This design was run with modified .lib files in place of the original ASAP7 PDK's. Gate delays, capacitances and power were changed (see the excerpt below), so these are not the results of the original ASAP7. The PDK's .lef, .gds and wire RC files are unchanged.

File: src/rtl/tdc_pkg.sv
// Shared constants and helpers for the carry-chain TDC: popcount grouping,
// fine-count width derivation, the bubble-filter majority vote and the carry cell.
package tdc_pkg;

  localparam int GROUP_W = 8;
  localparam int PSUM_W  = 4;

  function automatic int cntWidth(input int taps);
    return $clog2(taps) + 1;
  endfunction

  function automatic logic maj3(input logic a, input logic b, input logic c);
    return (a & b) | (a & c) | (b & c);
  endfunction

  // Behavioural SB_CARRY: CO = I0&I1 | CI&(I0|I1); with I0=0, I1=1 it forwards CI.
  function automatic logic sbCarry(input logic ci, input logic i0, input logic i1);
    return (i0 & i1) | (ci & (i0 | i1));
  endfunction

endpackage

File: src/rtl/tdc_delay_line_pipe_popcount.sv
// Two-stage pipelined popcount of the filtered thermometer code; the output
// registers only load when a valid sample reaches them and hold otherwise.
module therm_popcount
  import tdc_pkg::*;
#(
  parameter int TAPS  = 64,
  parameter int CNT_W = 7
) (
  input  logic             clk,
  input  logic             rst,
  input  logic             inValid_i,
  input  logic [TAPS-1:0]  therm_i,
  output logic [CNT_W-1:0] count_o,
  output logic             outValid_o,
  output logic             overflow_o,
  output logic             underflow_o
);

  localparam int GROUPS = TAPS / GROUP_W;
  localparam logic [CNT_W-1:0] FULL = CNT_W'(TAPS);

  logic [PSUM_W-1:0] psum_d [GROUPS];
  logic [PSUM_W-1:0] psum_q [GROUPS];
  logic              vldA_q;
  logic [CNT_W-1:0]  sum_d;
  logic [CNT_W-1:0]  count_q;
  logic              outValid_q;
  logic              overflow_q;
  logic              underflow_q;

  always_comb begin
    for (int g = 0; g < GROUPS; g++) begin
      psum_d[g] = '0;
      for (int b = 0; b < GROUP_W; b++) begin
        psum_d[g] = psum_d[g] + PSUM_W'(therm_i[g*GROUP_W + b]);
      end
    end
  end

  always_ff @(posedge clk) begin
    if (rst) begin
      for (int g = 0; g < GROUPS; g++) psum_q[g] <= '0;
      vldA_q <= 1'b0;
    end else begin
      psum_q <= psum_d;
      vldA_q <= inValid_i;
    end
  end

  always_comb begin
    sum_d = '0;
    for (int g = 0; g < GROUPS; g++) begin
      sum_d = sum_d + CNT_W'(psum_q[g]);
    end
  end

  // Result and flags move together so they always describe the same sample.
  always_ff @(posedge clk) begin
    if (rst) begin
      count_q     <= '0;
      outValid_q  <= 1'b0;
      overflow_q  <= 1'b0;
      underflow_q <= 1'b0;
    end else begin
      outValid_q <= vldA_q;
      if (vldA_q) begin
        count_q     <= sum_d;
        overflow_q  <= (sum_d == FULL);
        underflow_q <= (sum_d == '0);
      end
    end
  end

  assign count_o     = count_q;
  assign outValid_o  = outValid_q;
  assign overflow_o  = overflow_q;
  assign underflow_o = underflow_q;

endmodule

File: src/rtl/tdc_delay_line_pipe.sv
// Carry-chain delay line with synchronised capture, polarity select, optional
// bubble filter and pipelined popcount producing the TDC fine code.
module tdc_delay_line_pipe
  import tdc_pkg::*;
#(
  parameter int TAPS          = 64,
  parameter int SYNC_STAGES   = 2,
  parameter int BUBBLE_FILTER = 1,
  parameter int CNT_W         = cntWidth(TAPS)
) (
  input  logic             clk,
  input  logic             rst,
  input  logic             signal_in,
  input  logic             sample,
  input  logic             edge_sel,
  input  logic             test_en,
  input  logic [TAPS-1:0]  test_taps,
  output logic [CNT_W-1:0] fine_count,
  output logic             valid,
  output logic             overflow,
  output logic             underflow
);

  logic [TAPS-1:0] taps;

  // Each stage is its own net so the chain never looks like a combinational loop.
  for (genvar i = 0; i < TAPS; i++) begin : gChain
    logic co;
    if (i == 0) begin : gFirst
      assign co = sbCarry(signal_in, 1'b0, 1'b1);
    end else begin : gNext
      assign co = sbCarry(gChain[i-1].co, 1'b0, 1'b1);
    end
    assign taps[i] = co;
  end

  logic [TAPS-1:0]        syncPipe_q [SYNC_STAGES];
  logic [SYNC_STAGES-1:0] vldPipe_q;
  logic [SYNC_STAGES-1:0] edgePipe_q;

  always_ff @(posedge clk) begin
    if (rst) begin
      for (int s = 0; s < SYNC_STAGES; s++) syncPipe_q[s] <= '0;
      vldPipe_q  <= '0;
      edgePipe_q <= '0;
    end else begin
      if (sample) syncPipe_q[0] <= test_en ? test_taps : taps;
      for (int s = 1; s < SYNC_STAGES; s++) syncPipe_q[s] <= syncPipe_q[s-1];
      vldPipe_q  <= {vldPipe_q[SYNC_STAGES-2:0], sample};
      edgePipe_q <= {edgePipe_q[SYNC_STAGES-2:0], edge_sel};
    end
  end

  logic [TAPS-1:0] pol;
  logic [TAPS-1:0] filt_d;
  logic [TAPS-1:0] filt_q;
  logic            filtVld_q;

  assign pol = edgePipe_q[SYNC_STAGES-1] ? ~syncPipe_q[SYNC_STAGES-1]
                                         : syncPipe_q[SYNC_STAGES-1];

  // Virtual taps below the chain read as 1 and above it as 0.
  if (BUBBLE_FILTER != 0) begin : gFilter
    logic [TAPS+1:0] ext;
    assign ext = {1'b0, pol, 1'b1};
    for (genvar i = 0; i < TAPS; i++) begin : gBit
      assign filt_d[i] = maj3(ext[i], ext[i+1], ext[i+2]);
    end
  end else begin : gBypass
    assign filt_d = pol;
  end

  always_ff @(posedge clk) begin
    if (rst) begin
      filt_q    <= '0;
      filtVld_q <= 1'b0;
    end else begin
      filt_q    <= filt_d;
      filtVld_q <= vldPipe_q[SYNC_STAGES-1];
    end
  end

  therm_popcount #(
    .TAPS  (TAPS),
    .CNT_W (CNT_W)
  ) uPopcount (
    .clk         (clk),
    .rst         (rst),
    .inValid_i   (filtVld_q),
    .therm_i     (filt_q),
    .count_o     (fine_count),
    .outValid_o  (valid),
    .overflow_o  (overflow),
    .underflow_o (underflow)
  );

endmodule

File: config.mk
export PLATFORM = asap7
export DESIGN_NAME = tdc_delay_line_pipe
export DESIGN_NICKNAME = d
export VERILOG_FILES = /design/src/rtl/tdc_pkg.sv /design/src/rtl/tdc_delay_line_pipe_popcount.sv /design/src/rtl/tdc_delay_line_pipe.sv
export SDC_FILE = /design/constraint.sdc
export NUM_CORES = 1
export LEC_CHECK = 0
export BC_NLDM_LIB_FILES = /design/modified/asap7sc7p5t_AO_RVT_FF_nldm_211120.lib /design/modified/asap7sc7p5t_INVBUF_RVT_FF_nldm_220122.lib /design/modified/asap7sc7p5t_OA_RVT_FF_nldm_211120.lib /design/modified/asap7sc7p5t_SIMPLE_RVT_FF_nldm_211120.lib /design/modified/asap7sc7p5t_SEQ_RVT_FF_nldm_220123.lib
export BUFFER_PORTS_ARGS = -buffer_cell BUFx2_ASAP7_75t_R
export CAP_MARGIN = 10
export CORE_UTILIZATION = 55
export CORNER = BC
export CTS_CLUSTER_DIAMETER = 20
export CTS_CLUSTER_SIZE = 12
export DETAILED_ROUTE_END_ITERATION = 10
export PLACE_DENSITY = 0.75
export SLEW_MARGIN = 10
export SYNTH_ARGS = -nofsm -noshare
export SYNTH_HDL_FRONTEND = slang
export SYNTH_SLANG_ARGS = --single-unit
File: constraint.sdc
# times in ps, capacitances in fF
create_clock -name clk -period 1425 [get_ports clk]
set_input_delay 213.75 -clock clk [delete_from_list [all_inputs] [get_ports clk]]
set_output_delay 213.75 -clock clk [all_outputs]
set_load 10 [all_outputs]
File: asap7_excerpts/config.mk
# From asap7/config.mk (excerpt)
# A value set with ?= is a default, which the design's own settings replace.
export DONT_USE_CELLS          = *x1p*_ASAP7* *xp*_ASAP7*
export DONT_USE_CELLS          += SDF* ICG*
export PLACE_DENSITY ?= 0.60
export MIN_ROUTING_LAYER       ?= M2
export MIN_CLK_ROUTING_LAYER   ?= M4
export MAX_ROUTING_LAYER       ?= M7
File: asap7_excerpts/tech.lef
# From asap7/lef/asap7_tech_1x_201209.lef (excerpt)
LAYER M2
  TYPE ROUTING ;
  DIRECTION HORIZONTAL ;
  WIDTH 0.018 ;
  PITCH 0.045 0.036 ;
END M2
LAYER M3
  TYPE ROUTING ;
  DIRECTION VERTICAL ;
  PITCH 0.036 ;
  WIDTH 0.018 ;
END M3
LAYER M4
  TYPE ROUTING ;
  DIRECTION HORIZONTAL ;
  PITCH 0.048 ;
  WIDTH 0.024 ;
END M4
LAYER M5
  TYPE ROUTING ;
  DIRECTION VERTICAL ;
  PITCH 0.048 ;
  WIDTH 0.024 ;
END M5
LAYER M6
  TYPE ROUTING ;
  DIRECTION HORIZONTAL ;
  PITCH 0.064 ;
  WIDTH 0.032 ;
END M6
LAYER M7
  TYPE ROUTING ;
  DIRECTION VERTICAL ;
  PITCH 0.064 ;
  WIDTH 0.032 ;
  TYPE ROUTING ;
  DIRECTION VERTICAL ;
END M7
# From asap7/lef/asap7sc7p5t_28_R_1x_220121a.lef (excerpt)
SITE asap7sc7p5t
  CLASS CORE ;
  SIZE 0.054 BY 0.270 ;
END asap7sc7p5t
File: asap7_excerpts/setRC.tcl
# From asap7/setRC.tcl (excerpt)
# Resistance in kohm and capacitance in fF, per um of wire. Final timing uses extracted values instead.
set_layer_rc -layer M2 -resistance 4.62311E-02 -capacitance 1.84542E-01
set_layer_rc -layer M3 -resistance 3.63251E-02 -capacitance 1.53955E-01
set_layer_rc -layer M4 -resistance 2.03083E-02 -capacitance 1.89434E-01
set_layer_rc -layer M5 -resistance 1.93005E-02 -capacitance 1.71593E-01
set_layer_rc -layer M6 -resistance 1.18619E-02 -capacitance 1.76146E-01
set_layer_rc -layer M7 -resistance 1.25311E-02 -capacitance 1.47030E-01
set_wire_rc -signal -resistance 3.23151E-02 -capacitance 1.73323E-01
set_wire_rc -clock -resistance 5.13971E-02 -capacitance 1.44549E-01
File: asap7_excerpts/modified/cells.lib
/* modified .lib (not the original values) */
/* Excerpt of the modified library that the flow read. Cells: for some kinds of gate, the type with
   the most total area after synthesis (run 1). It also covers part of the worst setup path after
   layout (run 1). Delay tables are given for some arcs of that path, cut to the rows and columns
   near its slews and loads. Of an arc's conditions, only those that set its delay on the path are
   kept. The other tables are samples, cut to their first index points. All files have the units and
   conditions of the first. Everything else is left out. */
/* /design/modified/asap7sc7p5t_AO_RVT_FF_nldm_211120.lib (modified) */
library (asap7sc7p5t_AO_RVT_FF_nldm_211120) {
  delay_model : table_lookup;
  capacitive_load_unit (1,ff);
  leakage_power_unit : "1pW";
  time_unit : "1ps";
  voltage_unit : "1V";
  nom_voltage : 0.77;
  lu_table_template (delay_template_7x7_x1) {
    variable_1 : input_net_transition;
    variable_2 : total_output_net_capacitance;
  }
  cell (AO21x1_ASAP7_75t_R) {
    area : 0.08748;
    leakage_power () {
      value : 72.1733;
    }
    pin (Y) {
      direction : output;
      function : "(A1 * A2) + (B)";
    }
    pin (A1) {
      direction : input;
      capacitance : 0.663409;
    }
    pin (A2) {
      direction : input;
      capacitance : 0.678565;
    }
    pin (B) {
      direction : input;
      capacitance : 0.678875;
    }
  }
  cell (AO32x2_ASAP7_75t_R) {
    area : 0.13122;
    pin (Y) {
      direction : output;
      function : "(A1 * A2 * A3) + (B1 * B2)";
      timing () {
        related_pin : "A3";
        timing_sense : positive_unate;
        timing_type : combinational;
        when : "(A1 * A2 * !B1 * !B2)";
        cell_rise (delay_template_7x7_x1) {
          index_1 ("5, 10, 20");
          index_2 ("1.44, 2.88");
          values ( \
            "26.7555, 30.4075", \
            "27.6889, 31.3513", \
            "29.3726, 33.029" \
          );
        }
      }
    }
    pin (A1) {
      direction : input;
      capacitance : 0.601257;
    }
    pin (A2) {
      direction : input;
      capacitance : 0.502412;
    }
    pin (A3) {
      direction : input;
      capacitance : 0.55342;
    }
    pin (B1) {
      direction : input;
      capacitance : 0.521474;
    }
    pin (B2) {
      direction : input;
      capacitance : 0.474685;
    }
  }
}
/* /design/modified/asap7sc7p5t_INVBUF_RVT_FF_nldm_220122.lib (modified) */
library (asap7sc7p5t_INVBUF_RVT_FF_nldm_211120) {
  lu_table_template (delay_template_7x7_x1) {
    variable_1 : input_net_transition;
    variable_2 : total_output_net_capacitance;
  }
  power_lut_template (power_template_7x7_x1) {
    variable_1 : input_transition_time;
    variable_2 : total_output_net_capacitance;
  }
  cell (BUFx2_ASAP7_75t_R) {
    area : 0.0729;
    leakage_power () {
      value : 69.5829;
    }
    pin (Y) {
      direction : output;
      function : "A";
      timing () {
        related_pin : "A";
        timing_sense : positive_unate;
        timing_type : combinational;
        cell_rise (delay_template_7x7_x1) {
          index_1 ("5, 10");
          index_2 ("1.44, 2.88");
          values ( \
            "11.293, 13.3283", \
            "12.65, 14.6801" \
          );
        }
      }
      internal_power () {
        related_pin : "A";
        rise_power (power_template_7x7_x1) {
          index_1 ("5, 10");
          index_2 ("1.44, 2.88, 5.76");
          values ( \
            "0.144196, 0.150777, 0.157761", \
            "0.13988, 0.14561, 0.152259" \
          );
        }
      }
    }
    pin (A) {
      direction : input;
      capacitance : 0.582812;
    }
  }
  cell (INVx1_ASAP7_75t_R) {
    area : 0.04374;
    leakage_power () {
      value : 17.6127;
    }
    pin (Y) {
      direction : output;
      function : "!A";
      timing () {
        related_pin : "A";
        timing_sense : negative_unate;
        timing_type : combinational;
        cell_rise (delay_template_7x7_x1) {
          index_1 ("20, 40");
          index_2 ("1.44, 2.88");
          values ( \
            "13.2878, 18.4854", \
            "17.6941, 24.6568" \
          );
        }
      }
    }
    pin (A) {
      direction : input;
      capacitance : 0.676879;
    }
  }
}
/* /design/modified/asap7sc7p5t_OA_RVT_FF_nldm_211120.lib (modified) */
library (asap7sc7p5t_OA_RVT_FF_nldm_211120) {
  lu_table_template (delay_template_7x7_x1) {
    variable_1 : input_net_transition;
    variable_2 : total_output_net_capacitance;
  }
  cell (OA211x2_ASAP7_75t_R) {
    area : 0.11664;
    leakage_power () {
      value : 90.0934;
    }
    pin (Y) {
      direction : output;
      function : "(A1 * B * C) + (A2 * B * C)";
      timing () {
        related_pin : "A1";
        timing_sense : positive_unate;
        timing_type : combinational;
        cell_rise (delay_template_7x7_x1) {
          index_1 ("5, 10, 20");
          index_2 ("1.44, 2.88, 5.76");
          values ( \
            "19.1654, 22.0211, 26.7375", \
            "20.5709, 23.3318, 28.071", \
            "23.277, 26.1049, 30.8262" \
          );
        }
      }
    }
    pin (A1) {
      direction : input;
      capacitance : 0.459991;
    }
    pin (A2) {
      direction : input;
      capacitance : 0.484856;
    }
    pin (B) {
      direction : input;
      capacitance : 0.371464;
    }
    pin (C) {
      direction : input;
      capacitance : 0.380172;
    }
  }
}
/* /design/modified/asap7sc7p5t_SIMPLE_RVT_FF_nldm_211120.lib (modified) */
library (asap7sc7p5t_SIMPLE_RVT_FF_nldm_250407) {
  lu_table_template (delay_template_7x7) {
    variable_1 : input_net_transition;
    variable_2 : total_output_net_capacitance;
  }
  power_lut_template (power_template_7x7) {
    variable_1 : input_transition_time;
    variable_2 : total_output_net_capacitance;
  }
  cell (AND2x2_ASAP7_75t_R) {
    area : 0.08748;
    cell_leakage_power : 50.2642;
    leakage_power () {
      value : 50.2642;
    }
    pin (Y) {
      direction : output;
      function : "(A * B)";
    }
    pin (A) {
      direction : input;
      capacitance : 0.616424;
    }
    pin (B) {
      direction : input;
      capacitance : 0.628942;
    }
  }
  cell (AND3x1_ASAP7_75t_R) {
    area : 0.08748;
    pin (Y) {
      direction : output;
      function : "(A * B * C)";
      timing () {
        related_pin : "A";
        timing_sense : positive_unate;
        timing_type : combinational;
        cell_rise (delay_template_7x7) {
          index_1 ("10, 20");
          index_2 ("0.72, 1.44");
          values ( \
            "20.9484, 24.0841", \
            "24.0144, 27.1666" \
          );
        }
      }
    }
    pin (A) {
      direction : input;
      capacitance : 0.712121;
    }
    pin (B) {
      direction : input;
      capacitance : 0.667567;
    }
    pin (C) {
      direction : input;
      capacitance : 0.703505;
    }
  }
  cell (FAx1_ASAP7_75t_R) {
    area : 0.20412;
    cell_leakage_power : 66.8978;
    leakage_power () {
      value : 66.8978;
    }
    pin (CON) {
      direction : output;
      function : "(!A * !B) + (!A * !CI) + (!B * !CI)";
    }
    pin (SN) {
      direction : output;
      function : "(A * B * !CI) + (A * !B * CI) + (!A * B * CI) + (!A * !B * !CI)";
      timing () {
        related_pin : "CON";
        timing_sense : negative_unate;
        timing_type : combinational_fall;
        when : "(A * B * !CI)";
        cell_fall (delay_template_7x7) {
          index_1 ("40, 80");
          index_2 ("0.72, 1.44, 2.88");
          values ( \
            "14.1051, 18.191, 24.7249", \
            "17.5626, 22.9842, 31.7457" \
          );
        }
      }
    }
    pin (A) {
      direction : input;
      capacitance : 1.81852;
    }
    pin (B) {
      direction : input;
      capacitance : 1.99536;
    }
    pin (CI) {
      direction : input;
      capacitance : 1.46965;
    }
  }
  cell (NAND2x1_ASAP7_75t_R) {
    area : 0.08748;
    cell_leakage_power : 35.0509;
    leakage_power () {
      value : 35.0509;
    }
    pin (Y) {
      direction : output;
      function : "(!A) + (!B)";
      timing () {
        related_pin : "A";
        timing_sense : negative_unate;
        timing_type : combinational;
        cell_rise (delay_template_7x7) {
          index_1 ("5, 10, 20");
          index_2 ("0.72, 1.44, 2.88");
          values ( \
            "6.9019, 8.68391, 12.1479", \
            "8.36064, 10.1533, 13.6409", \
            "10.9419, 13.0749, 16.7" \
          );
        }
      }
    }
    pin (A) {
      direction : input;
      capacitance : 0.895553;
    }
    pin (B) {
      direction : input;
      capacitance : 0.896856;
    }
  }
  cell (NOR2x1_ASAP7_75t_R) {
    area : 0.08748;
    cell_leakage_power : 39.9094;
    leakage_power () {
      value : 39.9094;
    }
    pin (Y) {
      direction : output;
      function : "(!A * !B)";
      timing () {
        related_pin : "A";
        timing_sense : negative_unate;
        timing_type : combinational;
        cell_rise (delay_template_7x7) {
          index_1 ("5, 10");
          index_2 ("0.72, 1.44, 2.88");
          values ( \
            "5.21697, 6.66946, 9.51034", \
            "6.15405, 7.6529, 10.508" \
          );
        }
      }
    }
    pin (A) {
      direction : input;
      capacitance : 0.91513;
    }
    pin (B) {
      direction : input;
      capacitance : 0.92752;
    }
  }
  cell (OR2x2_ASAP7_75t_R) {
    area : 0.08748;
    pin (Y) {
      direction : output;
      function : "(A) + (B)";
      timing () {
        related_pin : "A";
        timing_sense : positive_unate;
        timing_type : combinational;
        cell_rise (delay_template_7x7) {
          index_1 ("5, 10, 20");
          index_2 ("1.44, 2.88");
          values ( \
            "10.5699, 12.3129", \
            "11.7249, 13.4633", \
            "13.9016, 15.6399" \
          );
        }
      }
    }
    pin (A) {
      direction : input;
      capacitance : 0.528189;
    }
    pin (B) {
      direction : input;
      capacitance : 0.526279;
    }
  }
  cell (OR4x1_ASAP7_75t_R) {
    area : 0.10206;
    cell_leakage_power : 51.9005;
    leakage_power () {
      value : 51.9005;
    }
    pin (Y) {
      direction : output;
      function : "(A) + (B) + (C) + (D)";
    }
    pin (A) {
      direction : input;
      capacitance : 0.604376;
    }
    pin (B) {
      direction : input;
      capacitance : 0.564553;
    }
    pin (C) {
      direction : input;
      capacitance : 0.563347;
    }
    pin (D) {
      direction : input;
      capacitance : 0.580008;
    }
  }
  cell (XNOR2x2_ASAP7_75t_R) {
    area : 0.16038;
    cell_leakage_power : 135.841;
    leakage_power () {
      value : 135.841;
    }
    pin (Y) {
      direction : output;
      function : "(A * B) + (!A * !B)";
      timing () {
        related_pin : "B";
        timing_sense : non_unate;
        timing_type : combinational;
        cell_rise (delay_template_7x7) {
          index_1 ("5, 10");
          index_2 ("1.44, 2.88");
          values ( \
            "21.0916, 23.4556", \
            "22.6179, 24.9747" \
          );
        }
      }
      internal_power () {
        related_pin : "B";
        rise_power (power_template_7x7) {
          index_1 ("5, 10");
          index_2 ("1.44, 2.88");
          values ( \
            "0.896882, 0.911036", \
            "0.888314, 0.901621" \
          );
        }
      }
    }
    pin (A) {
      direction : input;
      capacitance : 1.2554;
    }
    pin (B) {
      direction : input;
      capacitance : 1.17663;
    }
  }
}
/* /design/modified/asap7sc7p5t_SEQ_RVT_FF_nldm_220123.lib (modified) */
library (asap7sc7p5t_SEQ_RVT_FF_nldm_220123) {
  lu_table_template (delay_template_7x7) {
    variable_1 : input_net_transition;
    variable_2 : total_output_net_capacitance;
  }
  power_lut_template (passive_power_template_7x1) {
    variable_1 : input_transition_time;
  }
  cell (DFFHQNx1_ASAP7_75t_R) {
    area : 0.2916;
    leakage_power () {
      value : 106.996;
    }
    pin (QN) {
      direction : output;
      function : "IQN";
      timing () {
        related_pin : "CLK";
        timing_sense : non_unate;
        timing_type : rising_edge;
        cell_rise (delay_template_7x7) {
          index_1 ("10, 20, 40");
          index_2 ("1.44, 2.88, 5.76");
          values ( \
            "29.3507, 33.4949, 40.4391", \
            "31.331, 35.4697, 42.3995", \
            "34.152, 38.2893, 45.2183" \
          );
        }
      }
    }
    pin (CLK) {
      direction : input;
      capacitance : 0.50113;
      internal_power () {
        when : "(!D * !QN)";
        fall_power (passive_power_template_7x1) {
          index_1 ("5, 10, 20");
          values ( \
            "0.416065, 0.412706, 0.409717" \
          );
        }
      }
    }
    pin (D) {
      direction : input;
      capacitance : 0.596496;
    }
    ff (IQN,IQNN) {
      clocked_on : "CLK";
      next_state : "!D";
    }
  }
}
Results with the modified .lib:
Cells and area after synthesis (run 1), for the excerpt's cell types
instances and area
  cell                           number  area (sq um)
  DFFHQNx1                       240     69.984
  XNOR2x2                        92      14.755
  BUFx2                          127     9.258
  FAx1                           45      9.185
  AND2x2                         96      8.398
  OA211x2                        67      7.815
  NOR2x1                         79      6.911
  AO21x1                         75      6.561
  NAND2x1                        67      5.861
  INVx1                          99      4.330
  OR4x1                          9       0.919
  AND3x1                         7       0.612
  OR2x2                          6       0.525
  AO32x2                         2       0.262
  types not in the excerpt (11)  119     15.528
  all cells                      1130    160.905

Cell delays on the worst setup path of the routed design (run 1)
With extracted wires. A load is pins plus wire; the timer also models wire resistance, so a delay can differ from the table's value at that load.

start of the path
  path type = flip-flop to flip-flop
  clock arrival at the launching flip-flop = 60.5 ps

arcs
  cell      timing arc  transitions  input wire delay (ps)  input transition (ps)  load (fF)  arc delay (ps)  output arrival (ps)
  DFFHQNx1  CLK->QN     rise->rise   0.0                    11.2                   1.74       30.4            90.9
  OR2x2     A->Y        rise->rise   0.1                    14.6                   1.97       13.3            104.3
  INVx1     A->Y        rise->fall   0.2                    7.2                    1.52       8.3             112.8
  FAx1      CI->CON     fall->rise   0.1                    11.1                   2.41       24.7            137.6
  XOR2x2    B->Y        rise->rise   0.1                    43.0                   1.25       34.2            171.9
  XNOR2x2   B->Y        rise->fall   0.1                    9.2                    1.61       26.9            198.9
  FAx1      CI->CON     fall->rise   0.1                    9.5                    2.19       23.0            222.0
  FAx1      CON->SN     rise->fall   0.0                    40.6                   1.78       19.7            241.7
  FAx1      CI->CON     fall->rise   0.2                    40.1                   2.10       32.1            274.1
  FAx1      CON->SN     rise->fall   0.0                    44.7                   1.53       19.2            293.2
  FAx1      CI->CON     fall->rise   0.1                    36.1                   2.07       30.7            324.0
  FAx1      CON->SN     rise->fall   0.0                    43.5                   0.78       14.8            338.8
  INVx1     A->Y        fall->rise   0.1                    26.5                   1.58       15.2            354.1
  FAx1      CI->SN      rise->fall   0.1                    18.7                   2.23       50.0            404.2
  FAx1      B->CON      fall->rise   0.2                    48.9                   1.72       33.3            437.6
  INVx1     A->Y        rise->fall   0.1                    42.1                   1.73       16.4            454.2
  FAx1      CI->CON     fall->rise   0.2                    21.0                   2.61       28.9            483.2
  XOR2x2    B->Y        rise->rise   0.2                    47.6                   1.24       35.0            518.4
  XNOR2x2   B->Y        rise->rise   0.1                    9.3                    1.87       23.0            541.5
  AND3x1    A->Y        rise->rise   0.1                    10.7                   1.42       24.2            565.8
  AO32x2    A3->Y       rise->rise   0.1                    15.9                   0.75       26.9            592.8

at the end point
  arrival time = 592.9 ps
  required time = 1478.0 ps
  setup slack = 885.2 ps

Results with the modified .lib:
==> metrics.md, run 1 <==
| Metric | Value |
|---|---|
| Root buf cell | BUFx4 |
| # clock sinks | 240 |
| ANT cells | 0 |
| Ys Warns | 1 |
| Hold_ws | 21.4 ps |
| Post-layout min period | 540 ps |
| Fin Setup TNS | 0 ps |
| RR Startpoint | uPopcount.psum_q[28] |
| CTS H-tree depth | 1 |
| DR WL M4 | 116 µm |
| Pleak | 76.0 nW |
| Fin cells | around 1,200 |
| Die area | between 300 and 400 µm² |
| Wire length on M3 | 946 µm |
| Syn Std Cell Area | about 160 µm² |
| Setup Fix Bufs, Post-CTS | 0 |
| Final wirelength | 1890 µm |
| Hold Crit Depth | 1 |
| Sw power | 127 µW |
| Clock power share | 0.322 |
| Commonest non-fill, non-tap cell in the layout | DFFHQNx1 |
| Post-cts gate resize count | 0 |
| Clock Tree Buf Depth | 3 |
| Critical Path AT | 593 ps |
| Vias per cell | roughly 6.4 |
| Final setup viols | 0 |
| M2 WL | approximately 740 µm |
| Status | finished clean |
| Slowest Stage Delay on Critical Path | ~50 ps |
| Fmax | 1.85 GHz |
| Setup skew after layout | about 5 ps |
| Critical path class | register to register |
| Pwr per Cell Area | around 2200 nW/µm² |
| Row count | 63 |
| Final Util | 0.570 |
| RSZ-0062 raised after global routing | false |
| # IOs | 80 |
| Layout area overhead | 2.74% |
| First-pass DRT Iterations | 3 |
| Core ar. | 290 µm² |
| Slew @ Worst Pin | 211 ps |
| VDD IR max | 0.000736 V |
| CTS tree | built |
| Avg Inst Size Synth | 0.142 µm² |
| #FFs+latches synth | 240 |
| Synthesized Nets | 1,245 |
| Most used cell, CP | FAx1 |
| Most frequent cells in the layout | 240 x DFFHQNx1, 96 x INVx1, 96 x AND2x2, 92 x XNOR2x2 |
| Hpwl dp | 1390 µm |
| Placed insts | between 1,000 and 1,500 |
| Initial core utilization | 0.554 |
| Power Internal | ~240 µW |
| Synth Instances | about 1,100 |
| Reg2reg end | uPopcount.overflow_o |
| Element type at the critical path start | register |
| Required @ worst endpoint | 1478 ps |
| Max layer used | M5 |
| Global route total overflow | 0 |
| Worst slew margin | 0.341 |
| Logic pwr share | 0.219 |
| DRC viols | 0 |
| Gpl congestion | 0.516 |
| Chip height | 19.1 µm |
| Final hold violation count | 0 |
| Slowest CP cell | FAx1 |
| Fillers | ~1,400 |
| Final Cycle Share | 0.379 |
| # hold bufs at CTS | 0 |
| Largest net degree at the start of global routing | 111 |
| R2r setup slk | between 800 and 900 ps |
| Vias | 7,868 |
| ANT nets after route | 0 |
| Net Sw Frac | 0.349 |
| First-pass GRT wire length | ~3300 µm |
| Cts bufs inserted | 23 |
| Combined flip-flop and latch cell area | 70.0 µm² |
| Hold WC Path Type | register to register |
| First-iteration detailed-routing DRC count | 174 |
| Vias in the first global route | 7,935 |
| Max-Cap Viols | 0 |
| Die W | 19.1 µm |
| Distinct cells, synth | 25 |
| Area of the multi-input gates | 77.3 µm² |
| Clock latency on the worst-skew pair | 61 ps |
| Sequential share of power | 0.459 |
| Clock transition at path regs | 11 ps |
| Layout Nets | between 1,000 and 1,500 |
| Min-Delay Endpoint | filtVld_q |
| Mean routed wirelength per cell | 1.53 µm |
| Seq/Total Area, Yosys | 0.435 |
| CP Capture Type | register |
| CP Max Fanout | 2 |
| Reg2Reg Depth | 17 |
| Port bufs | 79 |
| Crit-path cells | OR2x2 > INVx1 > FAx1 > XOR2x2 > XNOR2x2 > FAx1 > FAx1 > FAx1 > INVx1 > FAx1 > FAx1 > INVx1 > FAx1 > XOR2x2 > XNOR2x2 > AND3x1 > AO32x2 |
| Worst Min Path Start | vldPipe_q[1] |
| Slew Limit Fails | 0 |
| GR Util All Layers | 0.0649 |
| Layout cell share with drive strength beyond 1 | 0.426 |
==> state kept, by name, summed over array words and instances (netlist names) <==
signal,flops
uPopcount.underflow_o,1
uPopcount.outValid_o,1
syncPipe_q,128
filt_q,64
uPopcount.overflow_o,1
vldPipe_q,2
uPopcount.psum_q,32
uPopcount.count_o,7
filtVld_q,1
edgePipe_q,2
uPopcount.vldA_q,1
==> critical path: cells and delay by family, from the launching register on <==
family | cells | cell delay, ps
adders and majority gates | 7 | 276
and+or+nand+nor | 2 | 37
buffers and inverters | 3 | 40
AOI/OAI and AO/OA | 1 | 27
DFF | 1 | 30
xor gates and xnor gates | 4 | 119
==> area by class of cell <==
| type | count | area share |
|---|---|---|
| repair buffers | 83 | 0.0370 |
| multi-input cells | 664 | 0.468 |
| inverters | 99 | 0.0266 |
| well taps | 126 | 0.0222 |
| clock buffers | 23 | 0.0230 |
| flip-flops and latches | 240 | 0.423 |
==> per-layer routing <==
metal | vias up | track usage
M5 | 0 | 0.0225
M2 | 4207 | 0.138
M3 | 208 | 0.138
M1 | 3381 | -
M4 | 72 | 0.0172
M6 | 0 | 0
M7 | - | 0
==> power by group through the flow <==
stage | clock (mW) | sequential, mW | combinational [mW]
floorplan | 0 | 0.170 | 0.0744
global placement | 0 | 0.171 | 0.0788
detailed placement | 0 | 0.171 | 0.0801
CTS | 0.119 | 0.167 | 0.0802
global route | 0.126 | 0.167 | 0.0850
finish | 0.117 | 0.167 | 0.0794
==> Yosys cell counts <==
cell type,instances,area (µm²)
DFFHQNx1,240,70.0
BUFx2,127,9.26
INVx1,99,4.33
AND2x2,96,8.40
XNOR2x2,92,14.8
NOR2x1,79,6.91
AO21x1,75,6.56
MAJx2,70,9.19
NAND2x1,67,5.86
OA211x2,67,7.81
FAx1,45,9.19
XOR2x2,20,3.21
OA21x2,9,0.919
OR4x1,9,0.919
AND4x1,8,0.816
AND3x1,7,0.612
OR2x2,6,0.525
OR3x1,5,0.437
AO32x2,2,0.262
OR5x1,2,0.233
AND3x2,1,0.102
AOI211x1,1,0.175
AOI21x1,1,0.117
NOR3x1,1,0.160
XNOR2x1,1,0.175
==> metrics by stage <==
step           setup slack, ps  area, µm²  power [mW]
5_1_grt                    864        165       0.379
4_1_cts                    885        165       0.366
3_3_place_gp               899        162       0.249
3_5_place_dp               882        162       0.251
2_1_floorplan              910        161       0.244
6_report                   885        165       0.363
==> cell families after synthesis <==
logic type,count (synthesis),synth area share
AND/OR/NAND/NOR,281,0.155
flip-flops,240,0.435
buffers and inverters,226,0.0845
AO/OA/AOI/OAI,155,0.0985
adder cells (fa/ha/maj),115,0.114
XOR/XNOR,113,0.113
==> how the worst max path moves through the flow <==
stage	endpoint	slack [ps]	start	cells after the start
after global routing	uPopcount.overflow_o	864	uPopcount.psum_q[28]	17
final	uPopcount.overflow_o	885	uPopcount.psum_q[28]	17
after floorplan	uPopcount.overflow_o	910	uPopcount.psum_q[24]	17
after global placement	uPopcount.underflow_o	899	uPopcount.psum_q[24]	17
after detailed placement	uPopcount.overflow_o	882	uPopcount.psum_q[28]	17
after CTS	uPopcount.overflow_o	885	uPopcount.psum_q[28]	17
Power figures use the tool's default switching activity.
==> run 2, diff against run 1 <==
==> constraint.sdc (replaced) <==
# times in ps, capacitances in fF
create_clock -name clk -period 540 [get_ports clk]
set_input_delay 81 -clock clk [delete_from_list [all_inputs] [get_ports clk]]
set_output_delay 81 -clock clk [all_outputs]
set_load 10 [all_outputs]
Results with the modified .lib:
==> metrics.md, run 2 (synthesized netlist as in run 1, its figures left out) <==
| Metric | Value |
|---|---|
| Status | finished clean |
| Clock transition at path regs | 11 ps |
| Slowest CP cell | FAx1 |
| Most used cell, CP | FAx1 |
| RR Startpoint | uPopcount.psum_q[24] |
| Most frequent cells in the layout | 240 x DFFHQNx1, 96 x AND2x2, 95 x INVx1, 92 x XNOR2x2 |
| ANT cells | 0 |
| First-pass DRT Iterations | 4 |
| Hold Crit Depth | 1 |
| Row count | 63 |
| Max-Cap Viols | 0 |
| Setup skew after layout | 4.11 ps |
| Reg2Reg Depth | 17 |
| Final wirelength | 1870 µm |
| Slew Limit Fails | 0 |
| Pleak | approximately 77 nW |
| VDD IR max | 0.00181 V |
| Global route total overflow | 0 |
| First-iteration detailed-routing DRC count | around 190 |
| Initial core utilization | 0.554 |
| Clock Tree Buf Depth | 3 |
| CTS tree | built |
| Reg2reg end | uPopcount.underflow_o |
| First-pass GRT wire length | approximately 3300 µm |
| CP delay by family, top | adder cells |
| Worst Min Path Start | vldPipe_q[1] |
| CTS H-tree depth | 1 |
| Layout Nets | roughly 1,200 |
| Root buf cell | BUFx4 |
| Element type at the critical path start | register |
| Final Util | 0.571 |
| CP Max Fanout | 2 |
| GR Util All Layers | 0.0645 |
| Crit path depth | 17 |
| Vias per cell | 6.40 |
| Fin Setup TNS | 0 ps |
| Post-layout min period | roughly 520 ps |
| Clock latency on the worst-skew pair | 60 ps |
| Fillers | 1,396 |
| Layout cell share with drive strength beyond 1 | 0.429 |
| Final Cycle Share | 0.968 |
| Commonest non-fill, non-tap cell in the layout | DFFHQNx1 |
| Required @ worst endpoint | 591 ps |
| Pwr per Cell Area | 5790 nW/µm² |
| Port bufs | 79 |
| Biggest register | syncPipe_q |
| Max reg flops | 128 |
| DRC viols | 0 |
| Vias | 7,941 |
| Buffer and inverter count on the worst path | 3 |
| Top Registers | syncPipe_q (128), filt_q (64), uPopcount.psum_q (32) |
| # clock sinks | 240 |
| Cts bufs inserted | 23 |
| Die W | approximately 19 µm |
| Hpwl dp | 1360 µm |
| R2r setup slk | between 15 and 20 ps |
| Placed insts | 1,213 |
| RSZ-0062 raised after global routing | true |
| Largest net degree at the start of global routing | 88 |
| Slew @ Worst Pin | 211 ps |
| Crit-path cells | OR2x2 > INVx2 > FAx1 > XOR2x2 > XNOR2x2 > FAx1 > FAx1 > FAx1 > INVx1 > FAx1 > FAx1 > INVx1 > FAx1 > XOR2x2 > XNOR2x2 > AND3x1 > AO32x2 |
| Fin cells | 1,240 |
| # hold bufs at CTS | 0 |
| CP Capture Type | register |
| Die area | ~360 µm² |
| Slowest Stage Delay on Critical Path | 51 ps |
| Critical Path AT | 574 ps |
| Gpl congestion | 0.521 |
| Chip height | 19.1 µm |
| # IOs | 80 |
| Final hold violation count | 0 |
| Min-Delay Endpoint | filtVld_q |
| Layout area overhead | 3.09% |
| Hold WC Path Type | register to register |
| Critical path class | register to register |
| Worst slew margin | 0.340 |
| Core ar. | 290 µm² |
| Mean routed wirelength per cell | 1.51 µm |
| Vias in the first global route | 7,825 |
| Final setup viols | 0 |
| Fmax | 1.91 GHz |
| Hold_ws | roughly 22 ps |
| ANT nets after route | 0 |
run 2: cell types whose count changed in the layout (fill, tap and decap cells not counted):
cell    previous run  this run
BUFx3              4         7
BUFx6f             0         2
INVx1             96        95
INVx2              1         2
run 2: worst reg2reg max path, stage delays in order (launching register included):
cell and delay [ps]:
DFFHQNx1 30, OR2x2 14, INVx2 7, FAx1 22, XOR2x2 32, XNOR2x2 28
FAx1 44, FAx1 51, FAx1 45, INVx1 17, FAx1 48, FAx1 29
INVx1 17, FAx1 25, XOR2x2 33, XNOR2x2 23, AND3x1 24, AO32x2 27
run 2: stage by stage:
stage	instance area (µm²)	power, mW	setup slack, ps
6_report	166	0.960	17.4
5_1_grt	166	1.00	-4.55
4_1_cts	166	0.967	0.195
3_5_place_dp	162	0.662	-2.40
3_3_place_gp	162	0.658	11.5
2_1_floorplan	161	0.644	25.1
run 2: cell type report:
class	instances	area (µm²)	share of cell area
Inverter	99	4.42	0.0266
Clock buffer	23	3.81	0.0229
Tap cell	126	3.67	0.0221
Sequential cell	240	70.0	0.422
Timing Repair Buffer	88	6.66	0.0402
Multi-Input combinational cell	664	77.3	0.466
run 2: repair_timing:
item                                    in CTS  in global routing
resized for setup                            0                  1
setup buffers                                0                  4
endpoints found under the setup margin       0                  3
run 2: routing by layer:
metal / wire length (µm) / vias to the layer above / part of all wire / global-route usage
M7: 0 / - / 0 / 0
M6: 0 / 0 / 0 / 0
M5: 89 / 0 / 0.048 / 0.0219
M4: 115 / 73 / 0.062 / 0.0160
M3: 905 / 222 / 0.48 / 0.132
M2: 758 / 4254 / 0.41 / 0.145
M1: - / 3392 / - / -
run 2: worst max-delay path by stage:
stage	endpoint	slack, ps	startpoint
final	uPopcount.underflow_o	17	uPopcount.psum_q[24]
after detailed placement	uPopcount.underflow_o	-2	uPopcount.psum_q[24]
after global placement	uPopcount.overflow_o	12	uPopcount.psum_q[24]
after global routing	uPopcount.underflow_o	-5	uPopcount.psum_q[24]
after CTS	uPopcount.underflow_o	0.2	uPopcount.psum_q[24]
after floorplan	uPopcount.overflow_o	25	uPopcount.psum_q[24]
run 2: report_power, final:
group	internal [mW]	switching, mW
clock network	0.115	0.193
logic	0.0980	0.114
registers	0.411	0.0289
